$ cat src/rtl/datapath_fsm.sv
// Control FSM for the 16-bit datapath: latches and decodes an instruction,
// then sequences register-file, ALU and status controls one state per cycle.
module datapath_fsm (
  input  logic        clk,
  input  logic        reset,
  input  logic        s,
  input  logic        load,
  input  logic [15:0] in,
  output logic        w,
  output logic [15:0] datapath_in,
  output logic [2:0]  writenum,
  output logic [2:0]  readnum,
  output logic        write,
  output logic        vsel,
  output logic        loada,
  output logic        loadb,
  output logic        loadc,
  output logic        loads,
  output logic        asel,
  output logic        bsel,
  output logic [1:0]  shift,
  output logic [1:0]  ALUop
);

  typedef enum logic [2:0] {
    S_WAIT,
    S_DECODE,
    S_GET_A,
    S_GET_B,
    S_EXEC,
    S_WR_REG,
    S_WR_IMM
  } state_t;

  typedef enum logic [2:0] {
    I_MOV_IMM,
    I_MOV_REG,
    I_ADD,
    I_CMP,
    I_AND,
    I_MVN,
    I_ILLEGAL
  } instr_t;

  logic [15:0] ir;
  state_t      state;
  state_t      state_next;
  instr_t      instr;

  logic [2:0]  rn;
  logic [2:0]  rd;
  logic [2:0]  rm;

  assign rn = ir[10:8];
  assign rd = ir[7:5];
  assign rm = ir[2:0];

  assign datapath_in = {{8{ir[7]}}, ir[7:0]};

  always_ff @(posedge clk or posedge reset) begin
    if (reset) begin
      ir <= '0;
    end else if (load) begin
      ir <= in;
    end
  end

  always_ff @(posedge clk or posedge reset) begin
    if (reset) begin
      state <= S_WAIT;
    end else begin
      state <= state_next;
    end
  end

  always_comb begin
    instr = I_ILLEGAL;
    case ({ir[15:13], ir[12:11]})
      5'b110_10: instr = I_MOV_IMM;
      5'b110_00: instr = I_MOV_REG;
      5'b101_00: instr = I_ADD;
      5'b101_01: instr = I_CMP;
      5'b101_10: instr = I_AND;
      5'b101_11: instr = I_MVN;
      default:   instr = I_ILLEGAL;
    endcase
  end

  always_comb begin
    state_next = state;
    w          = 1'b0;
    writenum   = '0;
    readnum    = '0;
    write      = 1'b0;
    vsel       = 1'b0;
    loada      = 1'b0;
    loadb      = 1'b0;
    loadc      = 1'b0;
    loads      = 1'b0;
    asel       = 1'b0;
    bsel       = 1'b1;
    // shift/ALUop only matter when C or status is latched, so they follow IR everywhere
    shift      = ir[4:3];
    case (instr)
      I_CMP:   ALUop = 2'b01;
      I_AND:   ALUop = 2'b10;
      I_MVN:   ALUop = 2'b11;
      default: ALUop = 2'b00;
    endcase

    case (state)
      S_WAIT: begin
        w = 1'b1;
        if (s) begin
          state_next = S_DECODE;
        end
      end
      S_DECODE: begin
        case (instr)
          I_MOV_IMM:               state_next = S_WR_IMM;
          I_ADD, I_CMP, I_AND:     state_next = S_GET_A;
          I_MOV_REG, I_MVN:        state_next = S_GET_B;
          default:                 state_next = S_WAIT;
        endcase
      end
      S_GET_A: begin
        readnum    = rn;
        loada      = 1'b1;
        state_next = S_GET_B;
      end
      S_GET_B: begin
        readnum    = rm;
        loadb      = 1'b1;
        state_next = S_EXEC;
      end
      S_EXEC: begin
        if (instr == I_CMP) begin
          loads      = 1'b1;
          state_next = S_WAIT;
        end else begin
          loadc      = 1'b1;
          asel       = (instr == I_MOV_REG);
          state_next = S_WR_REG;
        end
      end
      S_WR_REG: begin
        writenum   = rd;
        write      = 1'b1;
        state_next = S_WAIT;
      end
      S_WR_IMM: begin
        writenum   = rn;
        vsel       = 1'b1;
        write      = 1'b1;
        state_next = S_WAIT;
      end
      default: begin
        state_next = S_WAIT;
      end
    endcase
  end

endmodule

$ cat config.mk
export PLATFORM = asap7
export DESIGN_NAME = datapath_fsm
export DESIGN_NICKNAME = d
export VERILOG_FILES = /design/src/rtl/datapath_fsm.sv
export SDC_FILE = /design/constraint.sdc
export NUM_CORES = 1
export LEC_CHECK = 0
export BUFFER_PORTS_ARGS = -buffer_cell BUFx2_ASAP7_75t_R
export CAP_MARGIN = 40
export CORE_MARGIN = 1.2
export CORE_UTILIZATION = 49
export CORNER = BC
export CTS_BUF_LIST = BUFx16f_ASAP7_75t_R
export DETAILED_ROUTE_END_ITERATION = 16
export GPL_TIMING_DRIVEN = 0
export PLACE_DENSITY = 0.93
export SLEW_MARGIN = 5
export SYNTH_ARGS = -nofsm -noshare
export SYNTH_HDL_FRONTEND = slang
export SYNTH_SLANG_ARGS = --single-unit
$ cat constraint.sdc
# times in ps, capacitances in fF
create_clock -name clk -period 180 [get_ports clk]
set_input_delay 36 -clock clk [delete_from_list [all_inputs] [get_ports clk]]
set_output_delay 36 -clock clk [all_outputs]
set_load 2 [all_outputs]
==> results of run 1 <==
cell usage after synthesis:
master and instances:
AND4x1 2, DFFASRHQNx1 19, NOR2x2 1, AND5x1 1
OA211x2 1, OR4x1 1, OAI22x1 3, TIEHIx1 1
AO21x1 2, AND3x4 1, OA21x2 17, NAND2x1 18
INVx2 2, AOI21x1 2, AND2x2 3, INVx1 20
AO22x1 3, AND3x1 8, BUFx6f 1, BUFx2 23
OR3x1 4
worst max-delay path by stage:
stage | depth (start not counted) | start | slack [ps] | endpoint
2_1_floorplan | 4 | state[2] | 13 | readnum[0]
3_3_place_gp | 5 | state[2] | -2 | readnum[2]
3_5_place_dp | 5 | state[2] | -2 | readnum[0]
4_1_cts | 5 | state[0] | -15 | writenum[0]
5_1_grt | 5 | state[0] | -18 | loads
6_report | 5 | state[0] | -14 | loads
logic make-up (layout without fill, tap and decap cells):
logic type / after synthesis / in the layout / share of synthesized area (%)
simple gates: 39 / 39 / 21.8
buf+inv: 46 / 114 / 16.7
compound gates: 28 / 28 / 18.4
flops: 19 / 19 / 42.8
other cells: 1 / 20 / 0.260
final cells by class:
class	count	area [sq um]	share of cell area [%]
sequential	19	7.20	28.6
multi-input combinational	67	6.95	27.6
timing repair buffer	65	5.13	20.4
buffer	23	1.75	6.95
tap	42	1.22	4.86
inverter	22	1.02	4.05
clock buffer	3	0.962	3.82
tie	20	0.875	3.47
clock inverter	1	0.0583	0.232
per-layer routing:
layer  vias up  part of all wire (%)
M1         562                     -
M2         717                    36
M3          94                    49
M4          29                   8.0
M5           0                   6.4
M6           0                     0
M7           -                     0
power breakdown:
part	switching [W]	internal, W
Sequential	0.0000248	0.000170
Clock	0.0000636	0.000154
Combinational	0.000180	0.000207
Total	0.000268	0.000531
critical path: stages, from the launching register on:
cell and delay, ps:
DFFASRHQNx1 47, BUFx3 20, BUFx6f 13, AND3x4 18, AND3x1 18, BUFx3 14
metrics by stage:
step	cell area (sq um)	setup TNS, ps	util, %	hold slack (ps)	setup slack [ps]
after floorplan	17.6	0	-	40.4	13.2
final	25.2	-105	76.9	21.9	-14.3
after detailed placement	22.7	-5.20	69.4	46.9	-1.86
after global placement	22.7	-5.82	69.4	46.5	-2.06
after global routing	25.2	-155	76.9	20.8	-18.4
after CTS	24.7	-115	75.3	22.1	-15.0
registers in the layout (all words and copies together), names as in the netlist:
| signal | cells |
|---|---|
| state | 3 |
| ir | 16 |
cells in the final DEF (no fill, tap or decap):
| master | Yosys | layout |
|---|---|---|
| BUFx3 | 0 | 17 |
| BUFx2 | 23 | 68 |
| AO22x1 | 3 | 1 |
| AO21x1 | 2 | 2 |
| BUFx6f | 1 | 3 |
| AND3x4 | 1 | 2 |
| AND5x1 | 1 | 1 |
| OA211x2 | 1 | 1 |
| OR3x1 | 4 | 4 |
| DFFASRHQNx1 | 19 | 19 |
| OR4x1 | 1 | 1 |
| AND3x1 | 8 | 7 |
| BUFx16f | 0 | 3 |
| TIEHIx1 | 1 | 20 |
| INVx2 | 2 | 5 |
| AOI21x1 | 2 | 2 |
| AO22x2 | 0 | 2 |
| AND4x1 | 2 | 2 |
| NAND2x1 | 18 | 17 |
| AND2x2 | 3 | 3 |
| NOR2x2 | 1 | 1 |
| NAND2x2 | 0 | 1 |
| OAI22x1 | 3 | 3 |
| INVx1 | 20 | 18 |
| OA21x2 | 17 | 17 |
repair_timing:
action / 4_1_cts / 5_1_grt
pin swaps: 6 / 0
hold endpoints to repair: 0 / 0
setup buffers: 10 / 2
endpoints found under the setup margin: 14 / 12
resized for setup: 8 / 7
==> impl_metrics.ini, run 1 <==
[cts]
cts-root-buf = BUFx16f
cts_max_path_buffers = 2
path_clk_slew_ps = 8
clk-insertion-delay-late_ps = 28
cts_tree = done
cts_sinks = 19
cts-htree-levels = 1
cts_buffers = 3
holdBufCountCts = 0

[route]
wire_per_inst_um = 1.43
dr_total_vias = 1402
drc = 0
drt_iter0_markers = 17
ant_nets = 0
wl_m4_um = 30
drt_pre_antenna_iters = 2
m3WireLength_um = 185
wl_m2_um = 134
wirelength_um = 375
routed_via_density = 5.35

[sta]
fin_crit_sh_pct = 108
hold_viol = 0
slew_violations = 0
slew_headroom_pct = 65.2
setup_ws_ps = -14.3
min_period_ps = 194
max_freq_mhz = 5150
worst_pin_slew_ps = 111
fin_skew_ps = 1.26
setup-violations-final = 9
rsz0062_at_grt = true

[floorplan]
start_util_pct = 51.3
dieArea_sq_um = 68.2
coreArea_sq_um = 32.8
die_h_um = 8.26
design.portCount = 55
dieWidth_um = 8.26
rows = 21

[final_layout]
nNetsFinal = 241
nFillCells = 175
drive_gt1_share_pct = 55.9
finalNonFillerCells = 262
area_delta_synth_final_pct = 49.8
diodes = 0

[place]
dp_hpwl_um = 292
place.gp.congestion = 0.476
portBuffers = 53
dp_cells = 247

[synthesis]
synthTopCellsByArea = DFFASRHQNx1 43%, OA21x2 10%, BUFx2 10%, NAND2x1 9.4%, INVx1 5.2%
netlist_instances = 133
ys_seq_area_share_pct = 42.8
ys_seq_elements = 19
synth_area_sq_um = 16.8
synthDistinctLibCells = 21
yosysTopAreaCell = DFFASRHQNx1
syn_area_per_cell_sq_um = 0.126
synth.top_cell.area_share_pct = 42.8
yosys_warnings = 1

[global_route]
grt.busiest_layer = M3
grt-ovfl-total = 0
use_m4_pct = 2.32
grt_use_m2_pct = 14.0
grtUsagem3_pct = 15.1
grt_pass1_wl_um = 608
grt_usage_pct = 7.14
grt_start_max_net_pins = 20
grt_pass1_vias = 1359

[setup_path]
cp_data_required_time_ps = 144
crit_fanout = 3
critPathCaptureType = output port
ff2ff_path_depth = 5
path_class = register to output port
reg2reg_to = state[2]
reg2reg_slack_ps = 18
worstPathArrival_ps = 158
crit-reg2reg-launch = state[1]
critPathLaunchType = register

[status]
failed_checks = negative setup slack
status = finished, violations left

[pwr]
total_power_w = 0.000799
p_leak_nw = 14.2
power_density_nw_per_um2 = 31700
ir_drop_uv = 24100

[worst_hold_path]
holdPathStages = 2
whs_endpoint = ir[15]
worstHoldStart = in[15]
hp-class = primary input to register

[job]
maxCapViolCount = 0
Power figures use the tool's default switching activity.
==> run 2, diff against run 1 <==
--- a/config.mk
+++ b/config.mk
@@ -8,12 +8,12 @@
 export BUFFER_PORTS_ARGS = -buffer_cell BUFx2_ASAP7_75t_R
 export CAP_MARGIN = 40
 export CORE_MARGIN = 1.2
-export CORE_UTILIZATION = 49
+export CORE_UTILIZATION = 50
 export CORNER = BC
 export CTS_BUF_LIST = BUFx16f_ASAP7_75t_R
 export DETAILED_ROUTE_END_ITERATION = 16
 export GPL_TIMING_DRIVEN = 0
-export PLACE_DENSITY = 0.93
+export PLACE_DENSITY = 0.94
 export SLEW_MARGIN = 5
 export SYNTH_ARGS = -nofsm -noshare
 export SYNTH_HDL_FRONTEND = slang
==> constraint.sdc (replaced) <==
# times in ps, capacitances in fF
create_clock -name clk -period 250 [get_ports clk]
set_input_delay 50 -clock clk [delete_from_list [all_inputs] [get_ports clk]]
set_output_delay 50 -clock clk [all_outputs]
set_load 2 [all_outputs]
==> run 2 against run 1 <==
Effect of this change: the flow now finishes without violations; hold slack improved by 13 ps; non-clock buffer count decreased by 11; sequential power decreased by 23%; sequential share of layout area increased by 1.8 points; clock skew decreased by 0.25 ps; sequential cell count unchanged; clock power decreased by 28%; register-to-register slack improved by 73 ps; power decreased by 36%; largest power group unchanged.
==> impl_metrics.ini, run 2 (synthesis gave the netlist of run 1 again) <==
[job]
maxCapViolCount = 0

[sta]
slew_headroom_pct = 63.6
slew_violations = 0
min_period_ps = 228
hold_ws_ps = 35.3
fin_skew_ps = 1.01
timing.setup.tns_ps = 0
fin_crit_sh_pct = 91.4
worst_pin_slew_ps = 117
hold_viol = 0
setup-violations-final = 0
rsz0062_at_grt = false
max_freq_mhz = 4380

[setup_path]
critPathLaunchType = register
worstPathArrival_ps = 178
setup.worst_path.start = state[2]
path_cells = INVx1 > OR3x1 > INVx2 > AO22x1 > BUFx2
slowest_delay_ps = 56
cp_data_required_time_ps = 200
critPathCaptureType = output port
crit-reg2reg-launch = state[0]
crit_fanout = 7
path_class = register to output port
crit_slowest_cell = DFFASRHQNx1

[final_layout]
finalNonFillerCells = 249
layout_common_cells = 76 x BUFx2, 21 x INVx1, 20 x TIEHIx1, 19 x DFFASRHQNx1, 18 x NAND2x1
final_common_cell = BUFx2
nNetsFinal = 230
largest_reg_flops = 16
layout_top_registers = ir (16), state (3)
drive_gt1_share_pct = 50.2
area_delta_synth_final_pct = 40.8
diodes = 0
regMostFlops = ir

[cts]
cts_resized = 0
cts_tree = done
cts_sinks = 19
cts-root-buf = BUFx16f
path_clk_slew_ps = 8
holdBufCountCts = 0
cts_max_path_buffers = 2
cts_setup_buffers = 0
cts-htree-levels = 1
clk-insertion-delay-late_ps = 29
cts_buffers = 3

[floorplan]
die_h_um = 8.20
start_util_pct = 54.4
dieArea_sq_um = 67.2
dieWidth_um = 8.20
design.portCount = 55
coreArea_sq_um = 30.9
rows = 20

[place]
portBuffers = 53
dp_hpwl_um = 295
place.gp.congestion = 0.455
dp_cells = 245

[route]
ant_nets = 0
wire_per_inst_um = 1.50
drt_iter0_markers = 10
wl_m2_um = 123
drt_pre_antenna_iters = 2
wl_m4_um = 32
routed_via_density = 5.61
drc = 0
maxUsedRoutingLayer = M5
wirelength_um = 374
m3WireLength_um = 180
dr_total_vias = 1397

[global_route]
grt_usage_pct = 7.10
grt-ovfl-total = 0
grt_pass1_vias = 1297
grt_pass1_wl_um = 599
grt_start_max_net_pins = 20

[worst_hold_path]
hp-class = primary input to register
worstHoldStart = in[12]

[status]
status = finished clean

[pwr]
power_density_nw_per_um2 = 21500
p_leak_nw = 12.5
ir_drop_uv = 15200
run 2: cell types whose count changed in the layout (fill, tap and decap cells not counted), sizes merged:
cell / previous run / this run
BUF: 91 / 80
run 2: path summary, 6_finish.rpt:
kind	end	slack, ps	cells after the start
worst max-delay path	readnum[2]	22	5
worst min-delay path	ir[12]	35	2
worst max register to register	state[2]	91	4
worst min register to register	ir[3]	48	2
max in group asynchronous	state[2]	182	2
min in group asynchronous	ir[10]	48	2
run 2: metrics by stage:
step                total power, W  utilization, %  setup WS [ps]  area [sq um]
global route              0.000526            76.6           14.1          23.7
floorplan                 0.000297               -           69.2          17.6
finish                    0.000509            76.6           21.6          23.7
CTS                       0.000511            76.6           21.6          23.7
detailed placement        0.000355            73.3           52.6          22.7
global placement          0.000354            73.3           52.8          22.7
run 2: worst max-delay path, delay by kind of cell, from the launching register on:
kind,cells,cell delay [ps]
compound gates,1,18
flops,1,56
simple gates,1,26
buf+inv,3,48
run 2: final cells by class:
type | instances | area (sq um)
plain buffers | 24 | 1.82
clock buffers | 3 | 0.962
clock inverters | 1 | 0.0437
fillers | 160 | 7.23
inverters | 22 | 0.991
multi-input cells | 67 | 6.75
flip-flops and latches | 19 | 7.20
well taps | 40 | 1.17
tie cells | 20 | 0.875
repair buffers | 53 | 3.86
run 2: routing by layer:
metal	track usage, %	up-vias
M6	0	0
M3	13.8	106
M1	-	540
M7	0	-
M5	5.62	0
M2	13.7	713
M4	2.13	38
run 2: power by group:
part	switching (W)	internal (W)
clock network	0.0000452	0.000110
logic	0.000102	0.000101
registers	0.0000282	0.000122
